--- src/rtl/cache_bank_switch_ctrl_if.sv ---
// Bank-switch control bus between the pipeline/cache side and the switch
// controller. The master drives switch commands, memory status and writeback
// acknowledges. The slave (controller) drives the writeback requests, the
// selected bank and the status outputs.
interface cache_bank_switch_ctrl_if #(
  parameter int BANK_W    = 2,
  parameter int NUM_LINES = 8,
  parameter int IDX_W     = 3
);
  logic                 switch_req;
  logic [BANK_W-1:0]    switch_bank;
  logic                 mem_busywait;
  logic [NUM_LINES-1:0] dirty_vec;
  logic                 wb_ack;
  logic                 wb_req;
  logic [IDX_W-1:0]     wb_idx;
  logic [BANK_W-1:0]    active_bank;
  logic                 switch_busywait;
  logic                 switch_done;
  logic                 switch_err;
  logic [15:0]          switch_count;

  modport master (
    output switch_req, switch_bank, mem_busywait, dirty_vec, wb_ack,
    input  wb_req, wb_idx, active_bank, switch_busywait, switch_done,
           switch_err, switch_count
  );

  modport slave (
    input  switch_req, switch_bank, mem_busywait, dirty_vec, wb_ack,
    output wb_req, wb_idx, active_bank, switch_busywait, switch_done,
           switch_err, switch_count
  );
endinterface

--- src/rtl/cache_bank_switch_ctrl.sv ---
// Cache bank (context) switch controller. It accepts a switch command and
// drains the in-flight data cache access. Unless writeback is disabled, it
// then scans the active bank one line per cycle and writes back each dirty line
// through a req/ack handshake. Finally it commits the new bank and pulses
// switch_done. The interface instance must use the same BANK_W, NUM_LINES and
// IDX_W as this module.
module cache_bank_switch_ctrl #(
  parameter int NUM_BANKS = 4,
  parameter int BANK_W    = 2,
  parameter int NUM_LINES = 8,
  parameter int IDX_W     = 3,
  parameter int WB_MODE   = 1
) (
  input  logic                    clk,
  input  logic                    reset,
  cache_bank_switch_ctrl_if.slave bus
);

  localparam logic [BANK_W:0]  NB_LIMIT = (BANK_W+1)'(NUM_BANKS);
  localparam logic [IDX_W-1:0] LAST_IDX = IDX_W'(NUM_LINES - 1);

  typedef enum logic [2:0] {
    IDLE   = 3'd0,
    DRAIN  = 3'd1,
    SCAN   = 3'd2,
    WB     = 3'd3,
    COMMIT = 3'd4
  } state_t;

  state_t            state_reg;
  logic [BANK_W-1:0] target_reg;
  logic [BANK_W-1:0] active_reg;
  logic              change_reg;   // commit really changes the bank
  logic [IDX_W-1:0]  idx_reg;
  logic [15:0]       count_reg;
  logic              wb_req_reg;
  logic              done_reg;
  logic              err_reg;
  logic              busy_reg;
  logic              bank_ok;

  // A request names a real bank only below NUM_BANKS; the extra MSB keeps the
  // compare correct when NUM_BANKS == 2**BANK_W.
  assign bank_ok = ({1'b0, bus.switch_bank} < NB_LIMIT);

  // Switch sequencer: state, scan index, bank/count bookkeeping and all
  // registered status outputs are updated together.
  always_ff @(posedge clk) begin
    if (!reset) begin
      state_reg  <= IDLE;
      target_reg <= '0;
      active_reg <= '0;
      change_reg <= 1'b0;
      idx_reg    <= '0;
      count_reg  <= '0;
      wb_req_reg <= 1'b0;
      done_reg   <= 1'b0;
      err_reg    <= 1'b0;
      busy_reg   <= 1'b0;
    end else begin
      done_reg <= 1'b0;
      err_reg  <= 1'b0;
      case (state_reg)
        IDLE: begin
          if (bus.switch_req) begin
            if (!bank_ok) begin
              err_reg <= 1'b1;
            end else if (bus.switch_bank == active_reg) begin
              // Same bank: nothing to flush, just acknowledge.
              target_reg <= active_reg;
              change_reg <= 1'b0;
              done_reg   <= 1'b1;
              busy_reg   <= 1'b1;
              state_reg  <= COMMIT;
            end else begin
              target_reg <= bus.switch_bank;
              change_reg <= 1'b1;
              busy_reg   <= 1'b1;
              state_reg  <= DRAIN;
            end
          end
        end
        DRAIN: begin
          if (!bus.mem_busywait) begin
            if (WB_MODE != 0) begin
              idx_reg   <= '0;
              state_reg <= SCAN;
            end else begin
              done_reg  <= 1'b1;
              state_reg <= COMMIT;
            end
          end
        end
        SCAN: begin
          // dirty_vec is looked at live, one line per cycle.
          if (bus.dirty_vec[idx_reg]) begin
            wb_req_reg <= 1'b1;
            state_reg  <= WB;
          end else if (idx_reg == LAST_IDX) begin
            done_reg  <= 1'b1;
            state_reg <= COMMIT;
          end else begin
            idx_reg <= idx_reg + IDX_W'(1);
          end
        end
        WB: begin
          if (bus.wb_ack) begin
            wb_req_reg <= 1'b0;
            if (idx_reg == LAST_IDX) begin
              done_reg  <= 1'b1;
              state_reg <= COMMIT;
            end else begin
              idx_reg   <= idx_reg + IDX_W'(1);
              state_reg <= SCAN;
            end
          end
        end
        COMMIT: begin
          busy_reg  <= 1'b0;
          state_reg <= IDLE;
          if (change_reg) begin
            active_reg <= target_reg;
            count_reg  <= count_reg + 16'd1;
          end
        end
        default: begin
          wb_req_reg <= 1'b0;
          busy_reg   <= 1'b0;
          state_reg  <= IDLE;
        end
      endcase
    end
  end

  assign bus.wb_req      = wb_req_reg;
  assign bus.wb_idx      = idx_reg;
  assign bus.active_bank = active_reg;
  assign bus.switch_done = done_reg;
  assign bus.switch_err  = err_reg;
  assign bus.switch_count = count_reg;

  // The stall must already be high in the cycle a valid command arrives, so
  // the pipeline freezes before the FSM has left IDLE.
  assign bus.switch_busywait = busy_reg |
                               ((state_reg == IDLE) & bus.switch_req & bank_ok);

endmodule
--- src/flat_wrapper.sv ---
// flat-port wrapper written by rule: the top's interface ports become plain ports
module cache_bank_switch_ctrl_flat 
#(
  parameter int NUM_BANKS = 4,
  parameter int BANK_W    = 2,
  parameter int NUM_LINES = 8,
  parameter int IDX_W     = 3,
  parameter int WB_MODE   = 1
)
  (clk, reset, bus_switch_req, bus_switch_bank, bus_mem_busywait, bus_dirty_vec, bus_wb_ack, bus_wb_req, bus_wb_idx, bus_active_bank, bus_switch_busywait, bus_switch_done, bus_switch_err, bus_switch_count);
  cache_bank_switch_ctrl_if #(.BANK_W(BANK_W), .NUM_LINES(NUM_LINES), .IDX_W(IDX_W)) bus_i ();
  input  logic clk;
  input  logic reset;
  input wire logic [$bits(bus_i.switch_req)-1:0] bus_switch_req;
  input wire logic [$bits(bus_i.switch_bank)-1:0] bus_switch_bank;
  input wire logic [$bits(bus_i.mem_busywait)-1:0] bus_mem_busywait;
  input wire logic [$bits(bus_i.dirty_vec)-1:0] bus_dirty_vec;
  input wire logic [$bits(bus_i.wb_ack)-1:0] bus_wb_ack;
  output wire logic [$bits(bus_i.wb_req)-1:0] bus_wb_req;
  output wire logic [$bits(bus_i.wb_idx)-1:0] bus_wb_idx;
  output wire logic [$bits(bus_i.active_bank)-1:0] bus_active_bank;
  output wire logic [$bits(bus_i.switch_busywait)-1:0] bus_switch_busywait;
  output wire logic [$bits(bus_i.switch_done)-1:0] bus_switch_done;
  output wire logic [$bits(bus_i.switch_err)-1:0] bus_switch_err;
  output wire logic [$bits(bus_i.switch_count)-1:0] bus_switch_count;
  assign bus_i.switch_req = bus_switch_req;
  assign bus_i.switch_bank = bus_switch_bank;
  assign bus_i.mem_busywait = bus_mem_busywait;
  assign bus_i.dirty_vec = bus_dirty_vec;
  assign bus_i.wb_ack = bus_wb_ack;
  assign bus_wb_req = bus_i.wb_req;
  assign bus_wb_idx = bus_i.wb_idx;
  assign bus_active_bank = bus_i.active_bank;
  assign bus_switch_busywait = bus_i.switch_busywait;
  assign bus_switch_done = bus_i.switch_done;
  assign bus_switch_err = bus_i.switch_err;
  assign bus_switch_count = bus_i.switch_count;
  cache_bank_switch_ctrl #(.NUM_BANKS(NUM_BANKS), .BANK_W(BANK_W), .NUM_LINES(NUM_LINES), .IDX_W(IDX_W), .WB_MODE(WB_MODE)) u_core (.clk(clk), .reset(reset), .bus(bus_i));
endmodule
--- config.mk ---
export PLATFORM = ihp-sg13g2
export DESIGN_NAME = cache_bank_switch_ctrl_flat
export DESIGN_NICKNAME = d
export VERILOG_FILES = /design/src/rtl/cache_bank_switch_ctrl_if.sv /design/src/rtl/cache_bank_switch_ctrl.sv /design/src/flat_wrapper.sv
export SDC_FILE = /design/constraint.sdc
export NUM_CORES = 1
export LEC_CHECK = 0
export BUFFER_PORTS_ARGS = -buffer_cell sg13g2_buf_4
export CORE_MARGIN = 25
export CORE_UTILIZATION = 45
export DETAILED_ROUTE_END_ITERATION = 8
export PLACE_DENSITY = 0.72
export SETUP_SLACK_MARGIN = 0.15
export SYNTH_ARGS = -nofsm -noshare
export SYNTH_HDL_FRONTEND = slang
export SYNTH_SLANG_ARGS = --single-unit
--- constraint.sdc ---
create_clock -name clk -period 2 [get_ports clk]
set_input_delay 0.1 -clock clk [delete_from_list [all_inputs] [get_ports clk]]
set_output_delay 0.1 -clock clk [all_outputs]
set_load 0.02 [all_outputs]
--- ihp-sg13g2_excerpts/config.mk ---
# From ihp-sg13g2/config.mk (excerpt)
# A value set with ?= is a default, which the design's own settings replace.
export DONT_USE_CELLS += \
sg13g2_lgcp_1 \
sg13g2_sighold \
sg13g2_slgcp_1 \
sg13g2_dfrbp_2
export MIN_ROUTING_LAYER    ?= Metal2
export MAX_ROUTING_LAYER    ?= Metal5
--- ihp-sg13g2_excerpts/tech.lef ---
# From ihp-sg13g2/lef/sg13g2_tech.lef (excerpt)
LAYER Metal1
  TYPE ROUTING ;
  DIRECTION HORIZONTAL ;
  PITCH 0.42 ;
  WIDTH 0.16 ;
END Metal1
LAYER Metal2
  TYPE ROUTING ;
  DIRECTION VERTICAL ;
  PITCH 0.48 ;
  WIDTH 0.20 ;
END Metal2
LAYER Metal3
  TYPE ROUTING ;
  DIRECTION HORIZONTAL ;
  PITCH 0.42 ;
  WIDTH 0.20 ;
END Metal3
LAYER Metal4
  TYPE ROUTING ;
  DIRECTION VERTICAL ;
  PITCH 0.48 ;
  WIDTH 0.20 ;
END Metal4
LAYER Metal5
  TYPE ROUTING ;
  DIRECTION HORIZONTAL ;
  PITCH 0.42 ;
  WIDTH 0.20 ;
END Metal5
# From ihp-sg13g2/lef/sg13g2_stdcell.lef (excerpt)
SITE CoreSite
  CLASS CORE ;
  SIZE 0.48 BY 3.78 ;
END CoreSite
--- ihp-sg13g2_excerpts/setRC.tcl ---
# From ihp-sg13g2/setRC.tcl (excerpt)
# kohm/um and pF/um, for estimates until the routed wires are extracted.
set_layer_rc -layer Metal2 -resistance 2.53519E-03 -capacitance 1.69121E-04
set_layer_rc -layer Metal3 -resistance 1.54329E-03 -capacitance 1.82832E-04
set_layer_rc -layer Metal4 -resistance 6.31424E-04 -capacitance 1.66454E-04
set_layer_rc -layer Metal5 -resistance 6.84051E-04 -capacitance 8.57431E-05
set_wire_rc -signal -resistance 2.07259E-03 -capacitance 1.73072E-04
set_wire_rc -clock -resistance 2.48603E-03 -capacitance 1.44812E-04
--- ihp-sg13g2_excerpts/cells.lib ---
/* Excerpt of the cell library that the flow read, with its values unchanged. Cells: for some kinds
   of gate, the type with the most total area after synthesis (run 1). It also covers part of the
   worst setup path after synthesis (run 1). Some of that path's arcs have their delay table, with
   only the index points near the path's slews and loads. Of an arc's conditions, only those that
   set its delay on the path are kept. The other tables are samples, cut to their first index
   points. Other cells, attributes and tables are omitted. */
/* ihp-sg13g2/lib/sg13g2_stdcell_typ_1p20V_25C.lib */
library (sg13g2_stdcell_typ_1p20V_25C) {
  delay_model : table_lookup;
  capacitive_load_unit (1,pf);
  leakage_power_unit : "1pW";
  time_unit : "1ns";
  voltage_unit : "1V";
  nom_temperature : 25;
  nom_voltage : 1.2;
  operating_conditions (sg13g2_stdcell_typ_1p20V_25C) {
    process : 1;
    temperature : 25;
    voltage : 1.2;
  }
  power_lut_template (POWER_7x7ds1) {
    variable_1 : input_transition_time;
    variable_2 : total_output_net_capacitance;
  }
  lu_table_template (TIMING_DELAY_7x7ds1) {
    variable_1 : input_net_transition;
    variable_2 : total_output_net_capacitance;
  }
  power_lut_template (passive_POWER_7x1ds1) {
    variable_1 : input_transition_time;
  }
  cell (sg13g2_a22oi_1) {
    area : 10.8486;
    pin (Y) {
      direction : "output";
      function : "!((A1*A2)+(B1*B2))";
      max_capacitance : 0.3;
      timing () {
        related_pin : "A1";
        timing_sense : negative_unate;
        timing_type : combinational;
        when : "(A2 * B1)";
        cell_rise (TIMING_DELAY_7x7ds1) {
          index_1 ("0.0186, 0.0966, 0.174, 0.3294");
          index_2 ("0.001, 0.0234");
          values ( \
            "0.0540753, 0.18555", \
            "0.082028, 0.218856", \
            "0.0986505, 0.246579", \
            "0.11957, 0.295256" \
          );
        }
      }
    }
    pin (A1) {
      direction : "input";
      capacitance : 0.00310361;
    }
    pin (A2) {
      direction : "input";
      capacitance : 0.00309569;
    }
    pin (B1) {
      direction : "input";
      capacitance : 0.00303787;
    }
    pin (B2) {
      direction : "input";
      capacitance : 0.00301539;
    }
  }
  cell (sg13g2_and2_1) {
    area : 9.072;
    pin (X) {
      direction : "output";
      function : "(A*B)";
      max_capacitance : 0.3;
      timing () {
        related_pin : "B";
        timing_sense : positive_unate;
        timing_type : combinational;
        cell_fall (TIMING_DELAY_7x7ds1) {
          index_1 ("0.0186, 0.0966");
          index_2 ("0.001, 0.0234, 0.039");
          values ( \
            "0.0614448, 0.117965, 0.153018", \
            "0.0973659, 0.155017, 0.190214" \
          );
        }
      }
    }
    pin (A) {
      direction : "input";
      capacitance : 0.00254256;
    }
    pin (B) {
      direction : "input";
      capacitance : 0.00253612;
    }
  }
  cell (sg13g2_dfrbpq_1) {
    area : 48.9888;
    cell_leakage_power : 510.516;
    pin (Q) {
      direction : "output";
      function : "IQ";
      max_capacitance : 0.3;
      timing () {
        related_pin : "CLK";
        timing_sense : non_unate;
        timing_type : rising_edge;
        cell_rise (TIMING_DELAY_7x7ds1) {
          index_1 ("0.0186, 0.0966");
          index_2 ("0.001, 0.0234, 0.039");
          values ( \
            "0.156312, 0.221556, 0.264872", \
            "0.193883, 0.259702, 0.303134" \
          );
        }
      }
    }
    pin (CLK) {
      direction : "input";
      capacitance : 0.00276968;
      internal_power () {
        rise_power (passive_POWER_7x1ds1) {
          index_1 ("0.0186, 0.0966, 0.174");
          values ( \
            "0.0110468, 0.0106605, 0.0106869" \
          );
        }
      }
    }
    pin (D) {
      direction : "input";
      capacitance : 0.00141962;
    }
    pin (RESET_B) {
      direction : "input";
      capacitance : 0.00508666;
    }
    ff (IQ,IQN) {
      clear : "RESET_B'";
      clocked_on : "CLK";
      next_state : "D";
    }
  }
  cell (sg13g2_mux2_1) {
    area : 18.144;
    cell_leakage_power : 246.339;
    pin (X) {
      direction : "output";
      function : "(!S*A0)+(S*A1)";
      max_capacitance : 0.3;
      timing () {
        related_pin : "S";
        timing_sense : negative_unate;
        timing_type : combinational;
        when : "(A0 * !A1)";
        cell_fall (TIMING_DELAY_7x7ds1) {
          index_1 ("0.0186, 0.0966, 0.174");
          index_2 ("0.001, 0.0234, 0.039");
          values ( \
            "0.138607, 0.204684, 0.240811", \
            "0.171992, 0.237997, 0.274246", \
            "0.193266, 0.259153, 0.295551" \
          );
        }
      }
    }
    pin (A0) {
      direction : "input";
      capacitance : 0.00278055;
    }
    pin (A1) {
      direction : "input";
      capacitance : 0.00288461;
    }
    pin (S) {
      direction : "input";
      capacitance : 0.00505031;
    }
  }
  cell (sg13g2_nor2_1) {
    area : 7.2576;
    cell_leakage_power : 82.9235;
    pin (Y) {
      direction : "output";
      function : "!(A+B)";
      max_capacitance : 0.3;
      internal_power () {
        related_pin : "B";
        rise_power (POWER_7x7ds1) {
          index_1 ("0.0186, 0.0966");
          index_2 ("0.001, 0.0234, 0.039");
          values ( \
            "0.00214703, 0.00254861, 0.00255102", \
            "0.00206685, 0.00230515, 0.00233929" \
          );
        }
      }
    }
    pin (A) {
      direction : "input";
      capacitance : 0.00304068;
    }
    pin (B) {
      direction : "input";
      capacitance : 0.00291906;
    }
  }
  cell (sg13g2_xor2_1) {
    area : 14.5152;
    cell_leakage_power : 184.817;
    pin (X) {
      direction : "output";
      function : "(A^B)";
      max_capacitance : 0.3;
    }
    pin (A) {
      direction : "input";
      capacitance : 0.00574527;
    }
    pin (B) {
      direction : "input";
      capacitance : 0.00513561;
    }
  }
}
The excerpt's cells in the synthesized netlist (run 1)
{"cell_type": "dfrbpq_1", "n": 30, "area_um2": 1469.7}
{"cell_type": "nor2_1", "n": 20, "area_um2": 145.2}
{"cell_type": "xor2_1", "n": 10, "area_um2": 145.2}
{"cell_type": "mux2_1", "n": 7, "area_um2": 127.0}
{"cell_type": "and2_1", "n": 9, "area_um2": 81.6}
{"cell_type": "a22oi_1", "n": 3, "area_um2": 32.5}
{"cell_type": "other types (26)", "n": 97, "area_um2": 965.3}
{"cell_type": "all cells", "n": 176, "area_um2": 2966.4}

Cell delays on the worst setup path before layout (run 1)
No wires, ideal clock.
{"block": "synth_path_start", "kind": "flip-flop to flip-flop", "launch_clk_at_ns": 0.0000}
{"cell_type": "dfrbpq_1", "pins": "CLK to Q", "edges": "rise to rise", "input_slew_ns": 0.0000, "output_load_pF": 0.0287, "arc_delay_ns": 0.2272}
{"cell_type": "buf_8", "pins": "A to X", "edges": "rise to rise", "input_slew_ns": 0.1244, "output_load_pF": 0.0346, "arc_delay_ns": 0.1160}
{"cell_type": "mux2_1", "pins": "S to X", "edges": "rise to fall", "input_slew_ns": 0.0352, "output_load_pF": 0.0028, "arc_delay_ns": 0.1510}
{"cell_type": "mux4_1", "pins": "A3 to X", "edges": "fall to fall", "input_slew_ns": 0.0342, "output_load_pF": 0.0232, "arc_delay_ns": 0.2580}
{"cell_type": "a22oi_1", "pins": "A1 to Y", "edges": "fall to rise", "input_slew_ns": 0.1008, "output_load_pF": 0.0080, "arc_delay_ns": 0.1256}
{"cell_type": "mux2_1", "pins": "S to X", "edges": "rise to fall", "input_slew_ns": 0.1172, "output_load_pF": 0.0025, "arc_delay_ns": 0.1820}
{"cell_type": "and2_1", "pins": "B to X", "edges": "fall to fall", "input_slew_ns": 0.0341, "output_load_pF": 0.0014, "arc_delay_ns": 0.0697}
{"block": "synth_capture", "arrival_ns": 1.1295, "required_ns": 1.8833, "setup_slack_ns": 0.7538}

==> results.sh, run 1 <==
export IMPL_worstRegToRegCells=5
export IMPL_maxCapViolations=0
export IMPL_maximum_operating_frequency_mhz=750.5
export IMPL_core_region_um2=6401
export IMPL_syn2layout_area_growth_pct=29.42
export IMPL_drive_above_1_share=0.1937
export IMPL_dominant_combinational_cell_family_by_area_after_synthesis="simple AND/OR/NAND/NOR gates"
export IMPL_net_switching_power_mw=0.2876
export IMPL_ys_ff_latch=30
export IMPL_cellPowerDensity_nw_per_um2=370.5
export IMPL_grt_metal4_usage=0.001057
export IMPL_detailedPlacementHpwl_mm=4.420
export IMPL_grt_pass1_wl_mm=8.827
export IMPL_layout_cells_most_common_list="47 x sg13g2_buf_4, 30 x sg13g2_dfrbpq_1, 30 x sg13g2_tiehi, 20 x sg13g2_nor2_1, 16 x sg13g2_nand2_1"
export IMPL_grtUsagemetal3=0.06938
export IMPL_power_frac_clock=0.219
export IMPL_route_antenna_remaining_nets=0
export IMPL_critPathSlowestCell="sg13g2_nor4_2"
export IMPL_cts_clk_slew_worst_paths_ns=0.04
export IMPL_vias=1328
export IMPL_min_period_over_period=0.6662
export IMPL_post_layout_nets=268
export IMPL_setup_reg_to_reg_worst_slack_ns=0.67
export IMPL_ys_warn_count=1
export IMPL_cellLeakagePower_nw=179.7
export IMPL_cts_max_path_buffers=2
export IMPL_detail_route_wirelength_mm=5.466
export IMPL_hold_path_endpoint="u_core.target_reg[0]"
export IMPL_min_period_ns=1.332
export IMPL_fin_util=0.5998
export IMPL_min_delay_path_class="in -> reg"
export IMPL_most_instantiated_flip_flop_cell_in_the_synthesis_netlist="sg13g2_dfrbpq_1"
export IMPL_path_class="reg -> reg"
export IMPL_end_kind="flip-flop"
export IMPL_synthesis_instances=176
export IMPL_report_power_total_mw=1.422
export IMPL_antenna_violations_before_repair=0
export IMPL_slew_headroom=0.8863
export IMPL_hold_path_cell_count=2
export IMPL_share_of_cell_area_taken_by_muxes_after_synthesis=0.05566
export IMPL_grt_max_degree=9
export IMPL_p_sw_frac=0.2022
export IMPL_clock_tree_htree_level_count=3
export IMPL_first_iter_violations=59
export IMPL_tritoncts_clock_tree="done"
export IMPL_die_area_um2=17210
export IMPL_floorplan_die_height_um=131.2
export IMPL_mean_syn_cell_area_um2=16.86
export IMPL_synth_seq_area_share=0.4954
export IMPL_report_final_slew_viol_count=0
export IMPL_seq_power_share=0.617
export IMPL_post_cts_repair_setup_buffers=0
export IMPL_worstSkewPairLatency_ns=0.22
export IMPL_syn_cell_area_um2=2967
export IMPL_drc=0
export IMPL_number_of_max_fanout_violations_in_the_final_report=0
export IMPL_detailedRoute_firstPassIterationCount=4
export IMPL_setup_tns_ns=0
export IMPL_setup_worst_path_start_class="flip-flop"
export IMPL_route_detailed_wl_per_inst_um=21.60
export IMPL_critPathMaxStageDelay_ns=0.31
export IMPL_internal_power_mw=1.135
export IMPL_compound_gate_fraction_of_synth_area=0.07948
export IMPL_clock_skew_ns=0.004741
export IMPL_timing_worst_slew_pin_value_ns=0.2851
export IMPL_critPathMaxFanout=5
export IMPL_worst_hold_startpoint="reset"
export IMPL_io_buffer_count=38
export IMPL_grt_pass1_vias=1388
export IMPL_rr_startpoint="u_core.state_reg[2]"
export IMPL_largest_register_ffs=16
export IMPL_gp_congestion=0.4852
export IMPL_synthesized_area_fraction_occupied_by_and_or_nand_nor_cells=0.2447
export IMPL_number_of_unique_standard_cell_types_used_by_synthesis=32
export IMPL_cts_sinks=30
export IMPL_ioPinCount=40
export IMPL_num_tap_cells=0
export IMPL_irDropWorstVdd_mv=3.367
export IMPL_status="finished, final reports clean"
export IMPL_globalRoute_totalOverflow=0
export IMPL_busiest_layer="Metal2"
export IMPL_hold_violations=0
export IMPL_antenna_cells=0
export IMPL_critical_path_cell_chain="nand2_1, nor4_2, nand3_1, nor4_1, a21o_1"
export IMPL_row_count=21
export IMPL_setup_violations_final=0
export IMPL_critical_path_arrival_ns=1.44
export IMPL_cts_root_buffer="sg13g2_buf_4"
export IMPL_worst_ep_required_time_ns=2.10
export IMPL_final_common_cell="sg13g2_buf_4"
export IMPL_die_width_um=131.2
export IMPL_synth_xor_xnor_area_share=0.07829
export IMPL_grt_setup_unrepaired="no"
export IMPL_groute_usage_overall=0.04674
export IMPL_synth_top_cell_area_share=0.4954
export IMPL_postCtsHoldBufs=0
export IMPL_use_metal2=0.1229
export IMPL_reg2reg_to="u_core.bus.switch_count[15]"
export IMPL_cts_resized=0
export IMPL_synthTopCellsByArea="sg13g2_dfrbpq_1 50%, sg13g2_nor2_1 4.9%, sg13g2_xor2_1 4.9%"
export IMPL_initial_core_utilization=0.4634
export IMPL_cts_buffers=9
export IMPL_drt_vias_per_instance=5.249
export IMPL_synth_top_area_cell="sg13g2_dfrbpq_1"
export IMPL_pwr_share_comb=0.165
-- final cells by class --
class | instances | area, um2
timing repair buffer | 44 | 595.1
sequential | 30 | 1470
fill | 348 | 2562
clock buffer | 9 | 130.6
tie | 31 | 225.0
clock inverter | 2 | 10.89
multi-input combinational | 128 | 1359
inverter | 9 | 48.99
-- metal layers --
metal | up-vias | share of wire | wire length, um
Metal1 | 747 | - | -
Metal4 | 0 | 0.017 | 94
Metal2 | 562 | 0.56 | 3080
Metal3 | 19 | 0.42 | 2291
Metal5 | - | 0 | 0
-- per-stage QoR --
| stage | hold slack, ns | std cells | instance area, um2 | worst slack, ns |
|---|---|---|---|---|
| after floorplan | 0.1865 | 205 | 3177 | 0.7538 |
| after global placement | 0.2557 | 242 | 3698 | 0.7305 |
| after detailed placement | 0.2564 | 242 | 3698 | 0.6983 |
| after CTS | 0.02355 | 253 | 3839 | 0.6774 |
| after global routing | 0.001740 | 253 | 3839 | 0.5240 |
| final | 0.03232 | 253 | 3839 | 0.6676 |
-- critical path, delay by kind of cell (launching register included) --
kind,cells,cell delay (ns)
AND/OR/NAND/NOR,4,0.88
flip-flops,1,0.23
AO/OA/AOI/OAI,1,0.10
-- cell usage after synthesis (3+ instances only) --
| cell | n |
|---|---|
| sg13g2_nand2_1 | 16 |
| sg13g2_nor2_1 | 20 |
| sg13g2_buf_1 | 5 |
| sg13g2_a21oi_1 | 7 |
| sg13g2_nand2b_1 | 6 |
| sg13g2_nor3_1 | 3 |
| sg13g2_nand4_1 | 6 |
| sg13g2_dfrbpq_1 | 30 |
| sg13g2_nand3_1 | 7 |
| sg13g2_a21o_1 | 3 |
| sg13g2_xnor2_1 | 6 |
| sg13g2_nor2b_1 | 3 |
| sg13g2_a22oi_1 | 3 |
| sg13g2_and2_1 | 9 |
| sg13g2_mux2_1 | 7 |
| sg13g2_o21ai_1 | 8 |
| sg13g2_xor2_1 | 10 |
| sg13g2_and3_1 | 3 |
| sg13g2_inv_1 | 9 |
-- cell families after synthesis --
logic type | Yosys count
AND/OR/NAND/NOR | 81
flip-flops | 30
AO/OA/AOI/OAI | 23
XOR/XNOR | 16
buffers and inverters | 16
multiplexers | 8
other | 2
-- how the worst max path moves through the flow --
stage | start | depth (start not counted) | slack (ns) | endpoint
2_1_floorplan | u_core.bus.wb_idx[0] | 6 | 0.75 | u_core.bus.wb_idx[0]
3_3_place_gp | u_core.state_reg[0] | 5 | 0.73 | u_core.bus.switch_count[15]
3_5_place_dp | u_core.state_reg[2] | 5 | 0.70 | u_core.bus.switch_count[15]
4_1_cts | u_core.state_reg[2] | 5 | 0.68 | u_core.bus.switch_count[15]
5_1_grt | u_core.state_reg[2] | 5 | 0.52 | u_core.bus.switch_count[15]
6_report | u_core.state_reg[2] | 5 | 0.67 | u_core.bus.switch_count[15]
-- power groups by stage --
stage               Clock [mW]  Combinational [mW]  Sequential [mW]
finish                   0.311               0.234            0.877
global route             0.354               0.260            0.880
CTS                      0.324               0.233            0.878
detailed placement           0               0.232            0.887
global placement             0               0.235            0.886
floorplan                    0               0.181            0.883
No activity file was read; power rests on OpenSTA's default activity.
==> inputs of run 2 (changes only) <==
Clock period 2 ns to 1.25 ns, I/O delays scaled along.
==> run 2 against run 1 <==
Compared with the run above: routed wire length grew 4.4%; critical path depth stayed put; flip-flop and latch count unchanged; hold slack worse by 0.016 ns; sequential share of layout area is 2.4 points lower; die area stayed put; total power rose by 68%; design area increased by 7.2%; cell count grew 11%; critical endpoint is now u_core.bus.wb_idx[0]; highest routed layer unchanged.
==> results.sh, run 2 (synthesis gave the netlist of run 1 again) <==
export IMPL_stdcell_area_um2=4117
export IMPL_post_layout_nets=292
export IMPL_power_frac_clock=0.232
export IMPL_detailedPlacementHpwl_mm=4.429
export IMPL_setup_worst_path_start_class="flip-flop"
export IMPL_cellPowerDensity_nw_per_um2=580.1
export IMPL_layout_fillers=345
export IMPL_critical_path_arrival_ns=1.28
export IMPL_ioPinCount=40
export IMPL_metal4RoutedLength_um=64
export IMPL_largest_register_ffs=16
export IMPL_pwr_share_comb=0.181
export IMPL_min_period_ns=1.168
export IMPL_grt_pass1_wl_mm=9.064
export IMPL_clock_skew_ns=0.005370
export IMPL_metal2Wirelength_mm=3.504
export IMPL_p_sw_frac=0.2069
export IMPL_clock_tree_htree_level_count=3
export IMPL_route_antenna_remaining_nets=0
export IMPL_maxCapViolations=0
export IMPL_die_width_um=131.2
export IMPL_layout_cells_most_common_list="48 x sg13g2_buf_4, 30 x sg13g2_tiehi, 27 x sg13g2_buf_1, 27 x sg13g2_dfrbpq_1, 20 x sg13g2_nor2_1"
export IMPL_drc=0
export IMPL_status="finished, final reports clean"
export IMPL_worstSkewPairLatency_ns=0.22
export IMPL_grt_setup_unrepaired="yes"
export IMPL_net_switching_power_mw=0.4942
export IMPL_min_delay_path_class="in -> reg"
export IMPL_drt_vias_per_instance=5.096
export IMPL_antenna_cells=0
export IMPL_setup_violations_final=0
export IMPL_detail_route_wirelength_mm=5.708
export IMPL_setup_tns_ns=0
export IMPL_fin_util=0.6431
export IMPL_rr_startpoint="u_core.bus.wb_idx[0]"
export IMPL_floorplan_die_height_um=131.2
export IMPL_drive_above_1_share=0.2411
export IMPL_vias=1437
export IMPL_syn2layout_area_growth_pct=38.78
export IMPL_route_metal3_wl_mm=2.139
export IMPL_reg2reg_to="u_core.bus.wb_idx[0]"
export IMPL_cellLeakagePower_nw=164.1
export IMPL_postCtsHoldBufs=0
export IMPL_seq_power_share=0.586
export IMPL_grt_pass1_vias=1464
export IMPL_row_count=21
export IMPL_dpl_cell_area_um2=3770
export IMPL_critPathMaxFanout=6
export IMPL_hold_path_endpoint="u_core.bus.wb_idx[0]"
export IMPL_setup_reg_to_reg_worst_slack_ns=0.08
export IMPL_cts_clk_slew_worst_paths_ns=0.04
export IMPL_finalHoldWorstSlack_ns=0.01674
export IMPL_worstRegToRegCells=5
export IMPL_place_ws_ns=0.09931
export IMPL_final_common_cell="sg13g2_buf_4"
export IMPL_hold_path_cell_count=2
export IMPL_detailedRoute_firstPassIterationCount=4
export IMPL_number_of_max_fanout_violations_in_the_final_report=0
export IMPL_report_final_slew_viol_count=0
export IMPL_path_class="reg -> reg"
export IMPL_globalRoute_totalOverflow=0
export IMPL_min_period_over_period=0.9343
export IMPL_num_tap_cells=0
export IMPL_worst_hold_startpoint="reset"
export IMPL_worst_slack_ns=0.08215
export IMPL_internal_power_mw=1.894
export IMPL_first_iter_violations=131
export IMPL_core_region_um2=6401
export IMPL_grt_max_degree=9
export IMPL_hold_violations=0
export IMPL_initial_core_utilization=0.4634
export IMPL_maximum_operating_frequency_mhz=856.3
export IMPL_worst_ep_required_time_ns=1.36
export IMPL_cts_buffers=9
export IMPL_worst_setup_path_startpoint="u_core.bus.wb_idx[0]"
export IMPL_end_kind="flip-flop"
export IMPL_cts_root_buffer="sg13g2_buf_4"
export IMPL_tritoncts_clock_tree="done"
export IMPL_groute_usage_overall=0.04731
export IMPL_route_detailed_wl_per_inst_um=20.24
export IMPL_timing_worst_slew_pin_value_ns=0.1678
export IMPL_cts_max_path_buffers=2
export IMPL_antenna_violations_before_repair=0
export IMPL_cts_sinks=30
export IMPL_io_buffer_count=38
export IMPL_slew_headroom=0.9331
export IMPL_gp_congestion=0.4923
export IMPL_die_area_um2=17210
export IMPL_irDropWorstVdd_mv=12.44
export IMPL_route_top_layer_used="Metal4"
[run 2: cell count changes in the layout (fill, tap and decap cells not counted), sizes merged]
cell | previous run | this run
buf | 53 | 82
[run 2: what timing repair did]
action                                  in CTS  in global routing
endpoints found under the setup margin      12                 20
setup buffers                                8                  7
endpoints found under the hold margin        0                  0
gates resized for setup                      2                 12
pin swaps                                    5                 13
[run 2: power groups by stage]
stage / registers [mW] / logic [mW] / clock network [mW]
5_1_grt: 1.40 / 0.480 / 0.620
6_report: 1.40 / 0.433 / 0.554
4_1_cts: 1.40 / 0.407 / 0.570
2_1_floorplan: 1.41 / 0.289 / 0
3_3_place_gp: 1.41 / 0.398 / 0
3_5_place_dp: 1.41 / 0.394 / 0
[run 2: per-layer routing]
metal	up-vias	GRT usage
Metal4	0	0
Metal1	798	-
Metal3	23	0.06918
Metal2	616	0.1268
Metal5	-	0
[run 2: through the flow]
step                instances  power, mW
finish                    282      2.388
CTS                       275      2.377
detailed placement        251      1.808
floorplan                 205      1.702
global placement          251      1.810
global route              282      2.504
[run 2: worst max-delay path by stage]
stage / endpoint / slack, ns / cells past startpoint
after global routing: u_core.bus.wb_idx[0] / 0.009 / 7
after CTS: u_core.bus.wb_idx[0] / 0.10 / 5
after floorplan: u_core.bus.wb_idx[0] / 0.05 / 6
after detailed placement: u_core.bus.wb_idx[0] / 0.1 / 5
after global placement: u_core.bus.wb_idx[0] / 0.12 / 5
final: u_core.bus.wb_idx[0] / 0.08 / 5
[run 2: final cells by class]
class                           instances  area [um2]  share of cell area
Clock buffer                           14       166.9             0.04055
Sequential cell                        30        1475              0.3583
Timing Repair Buffer                   68       789.3              0.1917
Inverter                                9       48.99             0.01190
Multi-Input combinational cell        128        1401              0.3402
Tie cell                               31       225.0             0.05465
Clock inverter                          2       10.89            0.002644
[run 2: critical path: stages, from the launching register on]
cell and delay [ns]:
sg13g2_dfrbpq_2 0.22, sg13g2_mux2_1 0.17, sg13g2_mux4_1 0.25, sg13g2_a22oi_1 0.15
sg13g2_mux2_1 0.19, sg13g2_and2_1 0.07
